**config.mk**
```make
export PLATFORM = asap7
export DESIGN_NAME = ahb_dma_master
export DESIGN_NICKNAME = d
export VERILOG_FILES = /design/src/rtl/ahb_dma_pkg.sv /design/src/rtl/ahb_dma_master.sv
export SDC_FILE = /design/constraint.sdc
export NUM_CORES = 1
export LEC_CHECK = 0
export BUFFER_PORTS_ARGS = -buffer_cell BUFx2_ASAP7_75t_R
export CORE_ASPECT_RATIO = 2
export CORE_MARGIN = 0.5
export CORE_UTILIZATION = 50
export CORNER = WC
export CTS_CLUSTER_DIAMETER = 5
export DETAILED_ROUTE_END_ITERATION = 6
export GPL_TIMING_DRIVEN = 1
export PLACE_DENSITY = 0.76
export SLEW_MARGIN = 15
export SYNTH_ARGS = -nofsm -noshare
export SYNTH_HDL_FRONTEND = slang
export SYNTH_SLANG_ARGS = --single-unit
export TNS_END_PERCENT = 100
```
**constraint.sdc**
```tcl
# times in ps, capacitances in fF
create_clock -name HCLK -period 1310 [get_ports HCLK]
set_input_delay 65.5 -clock HCLK [delete_from_list [all_inputs] [get_ports HCLK]]
set_output_delay 65.5 -clock HCLK [all_outputs]
set_load 1 [all_outputs]
```
**src/rtl/ahb_dma_pkg.sv**
```systemverilog
`timescale 1ns/1ps
`default_nettype none
// ============================================================================
// Module  : ahb_dma_pkg
// Brief   : Shared FSM state encoding and AHB-lite constants for ahb_dma_master
// Revision: 1.0 - initial release
// ============================================================================
package ahb_dma_pkg;

  typedef enum logic [2:0] {
    ST_IDLE = 3'd0,
    ST_RD_A = 3'd1,
    ST_RD_D = 3'd2,
    ST_WR_A = 3'd3,
    ST_WR_D = 3'd4,
    ST_DONE = 3'd5
  } dma_state_t;

  localparam logic [1:0] HTRANS_IDLE   = 2'b00;
  localparam logic [1:0] HTRANS_NONSEQ = 2'b10;
  localparam logic [2:0] HSIZE_WORD    = 3'b010;

endpackage
`default_nettype wire

```
**src/rtl/ahb_dma_master.sv**
```systemverilog
`timescale 1ns/1ps
`default_nettype none
// ============================================================================
// Module  : ahb_dma_master
// Brief   : Word-by-word AHB-lite memory copy engine (read, then write, per word).
//           Define AHB_DMA_IRQ_EN to add the sticky irq output and irq_clr input.
// Revision: 1.0 - initial release
// ============================================================================
module ahb_dma_master
  import ahb_dma_pkg::*;
#(
  parameter int CNT_W = 16
) (
  input  logic             HCLK,
  input  logic             HRESET,
  input  logic             start,
  input  logic [31:0]      src_addr,
  input  logic [31:0]      dst_addr,
  input  logic [CNT_W-1:0] word_cnt,
  output logic             busy,
  output logic             done,
  output logic             err,
`ifdef AHB_DMA_IRQ_EN
  output logic             irq,
  input  logic             irq_clr,
`endif
  output logic [31:0]      HADDR,
  output logic [1:0]       HTRANS,
  output logic             HWRITE,
  output logic [2:0]       HSIZE,
  output logic [31:0]      HWDATA,
  input  logic             HREADY,
  input  logic [31:0]      HRDATA,
  input  logic             HRESP
);

  dma_state_t       r_state;
  dma_state_t       w_next;
  logic [31:0]      r_src;
  logic [31:0]      r_dst;
  logic [31:0]      r_data;
  logic [CNT_W-1:0] r_cnt;
  logic             r_err;

  logic             w_accept;
  logic             w_rd_ok;
  logic             w_wr_ok;
  logic             w_bus_err;
  logic [3:0]       w_unused_addr_lsb;

  assign w_accept  = (r_state == ST_IDLE) && start;
  assign w_rd_ok   = (r_state == ST_RD_D) && HREADY && !HRESP;
  assign w_wr_ok   = (r_state == ST_WR_D) && HREADY && !HRESP;
  assign w_bus_err = HREADY && HRESP && ((r_state == ST_RD_D) || (r_state == ST_WR_D));
  // Byte-lane bits are discarded: every transfer is word aligned.
  assign w_unused_addr_lsb = {src_addr[1:0], dst_addr[1:0]};

  always_ff @(posedge HCLK) begin
    if (HRESET) r_state <= ST_IDLE;
    else        r_state <= w_next;
  end

  always_comb begin
    w_next = r_state;
    case (r_state)
      ST_IDLE: if (start)  w_next = (word_cnt == '0) ? ST_DONE : ST_RD_A;
      ST_RD_A: if (HREADY) w_next = ST_RD_D;
      ST_RD_D: if (HREADY) w_next = HRESP ? ST_DONE : ST_WR_A;
      ST_WR_A: if (HREADY) w_next = ST_WR_D;
      // r_cnt still holds the pre-decrement value here, so 1 means last word.
      ST_WR_D: if (HREADY) w_next = (HRESP || (r_cnt == CNT_W'(1))) ? ST_DONE : ST_RD_A;
      ST_DONE: w_next = ST_IDLE;
      default: w_next = ST_IDLE;
    endcase
  end

  always_comb begin
    HTRANS = HTRANS_IDLE;
    HADDR  = '0;
    HWRITE = 1'b0;
    HSIZE  = HSIZE_WORD;
    HWDATA = '0;
    busy   = (r_state != ST_IDLE);
    done   = (r_state == ST_DONE);
    err    = r_err;
    case (r_state)
      ST_RD_A: begin
        HTRANS = HTRANS_NONSEQ;
        HADDR  = r_src;
      end
      ST_WR_A: begin
        HTRANS = HTRANS_NONSEQ;
        HADDR  = r_dst;
        HWRITE = 1'b1;
      end
      ST_WR_D: HWDATA = r_data;
      default: ;
    endcase
  end

  always_ff @(posedge HCLK) begin
    if (HRESET) begin
      r_src  <= '0;
      r_dst  <= '0;
      r_cnt  <= '0;
      r_data <= '0;
      r_err  <= 1'b0;
    end else begin
      if (w_accept) begin
        r_src <= {src_addr[31:2], 2'b00};
        r_dst <= {dst_addr[31:2], 2'b00};
        r_cnt <= word_cnt;
        r_err <= 1'b0;
      end
      if (w_rd_ok) r_data <= HRDATA;
      if (w_wr_ok) begin
        r_src <= r_src + 32'd4;
        r_dst <= r_dst + 32'd4;
        r_cnt <= r_cnt - CNT_W'(1);
      end
      if (w_bus_err) r_err <= 1'b1;
    end
  end

`ifdef AHB_DMA_IRQ_EN
  logic r_irq;

  // Clear has priority so software never loses an acknowledge.
  always_ff @(posedge HCLK) begin
    if (HRESET)                  r_irq <= 1'b0;
    else if (irq_clr)            r_irq <= 1'b0;
    else if (r_state == ST_DONE) r_irq <= 1'b1;
  end

  assign irq = r_irq;
`endif

endmodule
`default_nettype wire

```
* Yosys cells after proc, flatten, opt, wreduce, memory -nomap -nowiden *
Cells that the tools add are included.
W data, S select, Z words.

storage, ports and cells
  register bits = 116
  bits of input ports = 117
  output and inout bits = 73
  logic and storage cells = 58

cells by class
  add/subtract/negate cells = 3
  equal/unequal tests = 11
  multiplexer cells = 21
  reduce and logical (&&, ||, !) cells = 17

operators with widths
  operator                 number
  $mux W32                 5
  $add A32 B3 Y32 const B  2
  $pmux W32 S2             1
  $mux W16                 2
  $mux W3                  8
  $eq A16 B1 Y1 const B    1
  $logic_not A16 Y1        1
  $sub A16 B1 Y16 const B  1
  $pmux W3 S5              1
  $ne A2 B2 Y1 const B     5
  $logic_and A1 B1 Y1      7
  $eq A3 B2 Y1 const B     2
  $eq A3 B3 Y1 const B     2
  $reduce_and A5 Y1        1
  $reduce_bool A2 Y1       2
  $eq A3 B1 Y1 const B     1
  $logic_not A3 Y1         1
  $mux W1                  3
  $reduce_bool A3 Y1       1
  $logic_or A1 B1 Y1       2
  $mux W2                  1
  $reduce_or A2 Y1         1
  $logic_not A1 Y1         1

* Logic depth before layout (Yosys ltp) *
Gate-level depths: netlist of run 1.

  depth after elaboration = 5
  depth in mapped cells = 9
  gate-level depth less buffers = 5

* Least setup slack after synthesis of run 1 *
Ideal clock, no wire load.

  path kind = reg-to-reg
  from = register r_src[14]
  to = register r_src[25]
  setup time = 28.6 ps
  arrival = 447.9 ps
  slack = 833.5 ps
  stages on the path, launching flop included = 7
  path buffers = 1
  clock period less this slack = 476.5 ps
  cells stage by stage = DFFHQNx1 > OR5x1 > OR5x1 > BUFx3 > OR4x1 > XOR2x2 > AO21x1

on the way
  word-level cells in the longest chain between the ends = 2

ends and longest elaborated chain
  item                    RTL line               RTL
  start, declared         ahb_dma_master.sv:39   logic [31:0] r_src;
  start signal, assigned  ahb_dma_master.sv:110  r_src <= {src_addr[31:2], 2'b00};
  start signal, assigned  ahb_dma_master.sv:117  r_src <= r_src + 32'd4;
  $add A32 B3 Y32         ahb_dma_master.sv:117
  $mux W32                ahb_dma_master.sv:116  if (w_wr_ok) begin

No other way between the ends.
A chain may end at the register's enable or synchronous reset.

* Final worst setup path of run 1 *
  from = register r_state[1]
  to = register r_cnt[14]

on the way
  word-level cells in the longest chain between the ends = 4
  elaborated cells between the ends (all ways) = 7
  classes of those cells = eq/ne (1); mux (1); reduce/logical (5)

ends and longest elaborated chain
  item                                                   RTL line               RTL
  start, declared                                        ahb_dma_master.sv:37   dma_state_t r_state;
  start signal, assigned                                 ahb_dma_master.sv:60   else r_state <= w_next;
  $eq A3 B3 Y1                                           ahb_dma_master.sv:53   assign w_wr_ok = (r_state == ST_WR_D) && HREADY && !HRESP;
  $logic_and A1 B1 Y1 (2 in series)                      ahb_dma_master.sv:53
  $mux W16 / $reduce_bool A2 Y1 (equally long branches)  -
  end signal, assigned                                   ahb_dma_master.sv:112  r_cnt <= word_cnt;
  end signal, assigned                                   ahb_dma_master.sv:119  r_cnt <= r_cnt - CNT_W'(1);
  end, declared                                          ahb_dma_master.sv:42   logic [CNT_W-1:0] r_cnt;

Several ways; a longest one is shown, not always the timed one.

==> results_dict.tcl, run 1 <==
set metrics [dict create \
    die_w_um 11.3 \
    cts_num_sinks 112 \
    seqCellArea_um2 32.7 \
    finalCritPeriodShare_pct 60.2 \
    num_antenna_cells 0 \
    place_area_um2 114 \
    dieArea_um2 245 \
    wl_mm 2.58 \
    rows 76 \
    p_sw_share_pct 30.3 \
    core-area_um2 211 \
    max_cap_viol_count 0 \
    fmax_ghz 1.27 \
    clkPwrFrac_pct 28.8 \
    startpoint_type "register" \
    avgViaCountPerCell 7.68 \
    switching_power_uw 58.3 \
    cts_hold_buf 47 \
    total_power_uw 192 \
    status "finished clean" \
    path_max_fanout 36 \
    cts_tree "built" \
    dr_total_vias 8998 \
    hold_viol 0 \
    max_slew_margin_pct 26.9 \
    io_buffers 179 \
    m3_length_mm 1.25 \
    grt_max_degree 71 \
    wl_m4_um 325 \
    arrival_ps 877 \
    ant_nets 0 \
    root_buffer "BUFx4" \
    final_common_cell "BUFx2" \
    htreeDepth 3 \
    final.setup.tns_ps 0 \
    m2_length_um 911 \
    drive_above_1_share_pct 44.0 \
    area_growth_pct 13.4 \
    seq_power_share_pct 48.9 \
    final_area_um2 121 \
    clk_latency_ps 109 \
    period_needed_ps 789 \
    ys_seq_area_share_pct 30.6 \
    start_util_pct 50.7 \
    clk_pin_slew_ps 55 \
    firstDrtPassIters 4 \
    post-dp-hpwl_mm 1.75 \
    grt_usage_pct 12.7 \
    layout_setup_ws_ps 521 \
    endpoint_kind "register" \
    gp_congestion 0.552 \
    grt_pass1_vias 8255 \
    ys_async_sr_fraction_pct 0 \
    hp-class "in2reg" \
    synth_ff_type "DFFHQNx1" \
    grt_pass1_wl_mm 4.03 \
    clock_skew_ps 10.5 \
    wl_per_cell_um 2.20 \
    drc_errors 0 \
    first_iter_violations 234 \
    synth_seq_cells 112 \
    yosysWarnings 1 \
    ios 190 \
    cts_resized 0 \
    p_per_area_mw_per_mm2 1590 \
    setup_viol 0 \
    cts-buffers-inserted 9 \
    rsz0062_at_grt "false" \
    holdWs_ps 4.61 \
    avgSynthCellArea_um2 0.118 \
    synth_cells 907 \
    multiInputGateArea_um2 59.7 \
    combPwrFrac_pct 22.2 \
    grt_overflow 0 \
    p_leak_uw 1.49 \
    layout_common_cells "237 x BUFx2, 111 x DFFHQNx1, 85 x OA211x2" \
    dp_slack_ps 550 \
    worst_pin_slew_ps 234 \
    fillCellCount 1157 \
    drv_slew 0 \
    syn_area_um2 107 \
    clock_path_buffers 2 \
    ys_types 42 \
    nets 1131 \
    internal_power_uw 132 \
    die_y_um 21.7 \
    ir_worst_vdd_v 0.00113 \
    post-cts-setup-buffers 0 \
    worst_ep_required_time_ps 1398 \
    path_class "reg2reg" \
]
[stage by stage]
| stage | utilization [%] | cells |
|---|---|---|
| 6_report | 57.5 | 1171 |
| 3_5_place_dp | 54.3 | 1105 |
| 2_1_floorplan | - | 911 |
| 4_1_cts | 57.4 | 1168 |
| 5_1_grt | 57.5 | 1171 |
| 3_3_place_gp | 54.3 | 1105 |
[power groups by stage]
| stage | Clock [µW] | Sequential (µW) | Combinational [µW] |
|---|---|---|---|
| 2_1_floorplan | 0 | 95.0 | 35.0 |
| 3_3_place_gp | 0 | 97.1 | 39.9 |
| 3_5_place_dp | 0 | 97.3 | 40.2 |
| 4_1_cts | 55.3 | 93.9 | 42.3 |
| 5_1_grt | 57.8 | 94.6 | 44.7 |
| 6_report | 55.4 | 94.0 | 42.7 |
[final timing paths]
check                           slack, ps         to  depth (start not counted)        start
worst max-delay path                  521  r_cnt[14]                          9   r_state[1]
worst min-delay path                    5   r_dst[5]                          4  dst_addr[5]
worst max register to register        521  r_cnt[14]                          9   r_state[1]
worst min register to register         88   r_src[6]                          1     r_src[6]
[kinds of logic after synthesis]
family | synth area share (%)
AO/OA/AOI/OAI | 31.5
AND/OR/NAND/NOR | 23.7
XOR/XNOR | 0.765
other | 0.0820
flip-flops | 30.6
buffers and inverters | 13.4
[layout make-up]
type                       instances  share of cell area (%)
timing repair buffer             240                    14.5
tie                                6                   0.217
tap                              152                    3.66
inverter                          76                    2.78
clock buffer                      11                    1.48
sequential                       112                    27.0
clock inverter                     5                   0.964
multi-input combinational        569                    49.3
[per-layer routing]
layer | share of wire (%) | track usage [%] | vias to the layer above
M7 | 0 | 0 | -
M1 | - | - | 3393
M2 | 35 | 30.5 | 4772
M5 | 3.3 | 3.70 | 0
M6 | 0 | 0 | 0
M4 | 13 | 3.60 | 103
M3 | 49 | 24.7 | 730
[flip-flops by register name, indices dropped and copies added (netlist names)]
name and count:
r_dst 30, r_data 32, r_cnt 16, r_src 30
err 1, r_state 3
[worst max-delay path, cell delays in order (launching register included)]
cell	delay [ps]
DFFHQNx3	195
AND3x1	47
BUFx2	55
NAND2x1	116
BUFx2	94
NAND2x1	44
BUFx2	97
AO21x1	58
AOI21x1	19
BUFx2	32
[Yosys cell counts (all sizes together), types with 2 or more instances]
library cell,n,area (µm²)
OR5,12,1.41
AO222,2,0.350
NOR2,51,4.46
AO32,38,4.43
OR3,31,2.71
OA211,85,9.91
AND3,23,2.01
AOI21,36,4.20
AND5,5,0.583
AND4,11,1.12
NOR3,3,0.481
BUF,148,10.9
OR2,13,1.20
AOI22,6,0.875
INV,76,3.34
OR4,30,3.08
OA222,2,0.350
OAI21,12,1.40
XNOR2,3,0.496
DFFHQN,112,32.7
NAND2,76,6.65
OA33,2,0.292
OA21,59,6.02
XOR2,2,0.321
AND2,16,1.40
OA31,3,0.656
AOI211,7,1.22
AO221,3,0.437
AO21,34,2.97
Power figures use the tool's default switching activity.
==> inputs of run 2 (changes only) <==
PLACE_DENSITY = 0.78   (was 0.76)
clock period = 650 ps   (was 1310 ps; I/O delays follow)
==> results_dict.tcl, run 2 (synthesis results as in run 1) <==
set metrics [dict create \
    status "finished clean" \
    hold_viol 0 \
    drv_slew 0 \
    path_class "reg2out" \
    clk_pin_slew_ps 54 \
    drc_errors 0 \
    reg_top3 "r_data: 32 flops, r_dst: 30 flops, r_src: 30 flops" \
    ant_nets 0 \
    grt_usage_pct 12.8 \
    holdWs_ps 6.43 \
    endpoint_kind "primary output" \
    worst_pin_slew_ps 251 \
    final_common_cell "BUFx2" \
    ir_worst_vdd_v 0.00225 \
    arrival_ps 529 \
    final.setup.tns_ps 0 \
    max_cap_viol_count 0 \
    grt_pass1_vias 8675 \
    avgViaCountPerCell 7.44 \
    grt_max_degree 71 \
    period_needed_ps 562 \
    first_iter_violations 271 \
    ios 190 \
    root_buffer "BUFx4" \
    worst_ep_required_time_ps 618 \
    startpoint_type "register" \
    p_per_area_mw_per_mm2 3080 \
    gp_congestion 0.561 \
    grt_pass1_wl_mm 4.09 \
    finalCritPeriodShare_pct 86.4 \
    num_antenna_cells 0 \
    dieArea_um2 245 \
    drive_above_1_share_pct 48.8 \
    p_leak_uw 1.60 \
    htreeDepth 3 \
    regMostFlops "r_data" \
    clock_path_buffers 2 \
    cts_num_sinks 112 \
    io_buffers 179 \
    placed_cells 1107 \
    die_y_um 21.7 \
    max_slew_margin_pct 21.7 \
    cts_hold_buf 140 \
    clock_skew_ps 8.37 \
    area_growth_pct 20.0 \
    die_w_um 11.3 \
    post-cts-setup-buffers 0 \
    fmax_ghz 1.78 \
    grt_overflow 0 \
    core-area_um2 211 \
    post-dp-hpwl_mm 1.75 \
    rsz0062_at_grt "false" \
    layout_common_cells "330 x BUFx2, 111 x DFFHQNx1, 85 x OA211x2" \
    clk_latency_ps 105 \
    dr_total_vias 9434 \
    largest_reg_flops 32 \
    rows 76 \
    final_cells 1268 \
    cts_tree "built" \
    cts_resized 0 \
    wl_mm 2.64 \
    setup_viol 0 \
    hp-class "in2reg" \
    cts-buffers-inserted 9 \
    wl_per_cell_um 2.08 \
    start_util_pct 50.7 \
    path_max_fanout 25 \
    nets 1228 \
    firstDrtPassIters 4 \
]
## run 2: cell count changes in the layout (fill, tap and decap cells not counted), sizes merged
cell     delta
CKINVDC     -2
INV         +1
BUF        +98
## run 2: routing by layer
metal  wire [µm]  part of all wire (%)  global-route usage (%)  up-vias
M4           341                    13                    2.67      104
M6             0                     0                       0        0
M1             -                     -                       -     3586
M2           910                    34                    30.7     4930
M5            72                   2.7                    3.35        0
M3          1320                    50                    25.7      814
M7             0                     0                       0        -
## run 2: final timing paths
check / start / end / slack [ps] / cells after the start
setup reg to reg: r_state[1] / r_src[19] / 90 / 5
hold / removal: dst_addr[21] / r_dst[21] / 6 / 5
setup / recovery: r_state[1] / HWDATA[16] / 88 / 5
hold reg to reg: r_src[6] / r_src[6] / 88 / 1
## run 2: layout make-up
cell class	count	area, µm²
clock inverters	4	0.656
inverters	76	3.37
multi-input cells	569	59.7
repair buffers	337	25.0
well taps	152	4.43
flip-flops and latches	112	32.7
fillers	1060	82.5
tie cells	6	0.262
clock buffers	12	2.00
## run 2: stage by stage
step	total power (µW)	area (µm²)	utilization (%)	setup WS, ps
2_1_floorplan	260	107	-	174
3_3_place_gp	275	115	54.5	115
3_5_place_dp	276	115	54.5	107
4_1_cts	392	128	60.7	88.8
5_1_grt	403	128	60.8	68.5
6_report	394	128	60.8	88.4
## run 2: power by group
part           switching, µW  internal [µW]  total (µW)
Clock                   59.1           52.6         112
Combinational           42.7           49.8        93.7
Sequential              14.1            174         188
Total                    116            276         394
## run 2: critical path: stages, from the launching register on
cell	delay (ps)
DFFHQNx3	140
NAND2x1	52
OR2x2	73
BUFx5	87
NOR2x1	31
BUFx2	35
==> inputs of run 3 (changes only) <==
clock period = 500 ps   (was 650 ps; I/O delays follow)
==> results_dict.tcl, run 3 (synthesis results as in run 1) <==
set metrics [dict create \
    m3_usage_pct 26.9 \
    dr_total_vias 9602 \
    die_w_um 11.3 \
    cts_num_sinks 112 \
    ios 190 \
    grt_usage_pct 13.3 \
    m3_length_mm 1.38 \
    hold_viol 0 \
    path_max_fanout 54 \
    use_m2_pct 31.7 \
    hold_start "dst_addr[12]" \
    final_area_um2 132 \
    nets 1282 \
    fillCellCount 1106 \
    p_per_area_mw_per_mm2 3670 \
    period_needed_ps 482 \
    cts-buffers-inserted 9 \
    p_leak_uw 1.67 \
    top_usage_layer "M2" \
    drive_above_1_share_pct 51.2 \
    rows 76 \
    endpoint_kind "primary output" \
    root_buffer "BUFx4" \
    cts_tree "built" \
    final.setup.tns_ps 0 \
    r2r_cells 6 \
    reg2reg_from "r_state[2]" \
    regMostFlops "r_data" \
    final_common_cell "BUFx2" \
    largest_reg_flops 32 \
    path_class "reg2out" \
    grt_pass1_wl_mm 4.24 \
    clock_path_buffers 2 \
    m2_length_um 909 \
    grt_max_degree 65 \
    grt_overflow 0 \
    post-dp-hpwl_mm 1.87 \
    multiInputGateArea_um2 59.9 \
    drc_errors 0 \
    startpoint_type "register" \
    avgViaCountPerCell 7.27 \
    seqCellArea_um2 32.7 \
    min_to "r_dst[12]" \
    fmax_ghz 2.07 \
    worst_pin_slew_ps 175 \
    reg_top3 "r_data: 32 flops, r_dst: 30 flops, r_src: 30 flops" \
    finalCritPeriodShare_pct 96.4 \
    r2r_slack_ps 25 \
    area_growth_pct 23.3 \
    firstDrtPassIters 4 \
    clk_pin_slew_ps 49 \
    grt_pass1_vias 8925 \
    worst_ep_required_time_ps 475 \
    wl_m4_um 344 \
    startpoint "r_state[1]" \
    num_antenna_cells 0 \
    r2r-end "r_data[10]" \
    wl_per_cell_um 2.05 \
    ir_worst_vdd_v 0.00198 \
    setup_viol 0 \
    first_iter_violations 301 \
    max_cap_viol_count 0 \
    io_buffers 179 \
    wl_mm 2.71 \
    start_util_pct 50.7 \
    hp-class "in2reg" \
    layout_common_cells "376 x BUFx2, 111 x DFFHQNx1, 85 x OA211x2" \
    core-area_um2 211 \
    gp_congestion 0.573 \
    ant_nets 0 \
    drv_slew 0 \
    slowest_delay_ps 126 \
    dieArea_um2 245 \
    max_slew_margin_pct 45.2 \
    holdPathStages 5 \
    place_area_um2 118 \
    m4_usage_pct 2.61 \
    clock_skew_ps 10.2 \
    arrival_ps 457 \
    rsz0062_at_grt "false" \
    clk_latency_ps 102 \
    htreeDepth 3 \
    slowest_stage "DFFHQNx3" \
    status "finished clean" \
    die_y_um 21.7 \
    cp_cell_sequence "BUFx5, NAND2x1, OA211x2, BUFx2" \
]
[run 3: cell types whose count changed in the layout (fill, tap and decap cells not counted), sizes merged]
cell,delta
CKINVDC,-1
INV,-1
BUF,+55
[run 3: routing by layer]
| metal | part of all wire, % | vias up |
|---|---|---|
| M1 | - | 3694 |
| M5 | 2.9 | 0 |
| M3 | 51 | 749 |
| M7 | 0 | - |
| M6 | 0 | 0 |
| M2 | 34 | 5049 |
| M4 | 13 | 110 |
[run 3: worst max-delay path, delay by kind of cell, from the launching register on]
kind | cells | cell delay, ps
AOI/OAI and AO/OA | 1 | 47
and+or+nand+nor | 1 | 52
buffers and inverters | 2 | 120
DFF | 1 | 126
[run 3: worst max path at each step]
| stage | endpoint | slack (ps) | depth (start not counted) |
|---|---|---|---|
| 6_report | HADDR[10] | 18 | 4 |
| 4_1_cts | HADDR[10] | 1 | 4 |
| 3_3_place_gp | r_src[29] | 40 | 6 |
| 2_1_floorplan | r_src[25] | 24 | 6 |
| 5_1_grt | HADDR[10] | 1 | 4 |
| 3_5_place_dp | r_src[25] | 35 | 5 |
[run 3: layout make-up]
type	instances	area share, %
sequential	112	24.8
tie	6	0.199
multi-input combinational	569	45.5
tap	152	3.37
inverter	76	2.56
clock inverter	2	0.111
timing repair buffer	391	22.3
clock buffer	13	1.09
[run 3: timing repair]
| action | CTS | global route |
|---|---|---|
| hold buffers | 150 | 6 |
| setup buffers | 2 | 1 |
| endpoints found under the hold margin | 101 | 6 |
| setup endpoints to repair | 59 | 59 |
| gates resized for setup | 4 | 6 |
| cloned | 0 | 0 |
[run 3: power by group]
group	internal, µW	switching (µW)
Sequential	226	13.7
Combinational	70.7	62.2
Clock	40.6	67.9
[run 3: through the flow]
step	utilization [%]	total power [µW]	hold slack [ps]	instances	worst slack, ps
4_1_cts	62.2	481	0.0801	1314	0.966
3_3_place_gp	56.1	363	64.0	1147	39.9
6_report	62.5	483	5.91	1321	17.9
5_1_grt	62.5	496	0.0774	1321	1.06
3_5_place_dp	56.1	364	65.1	1147	34.9
2_1_floorplan	-	338	35.3	911	23.5
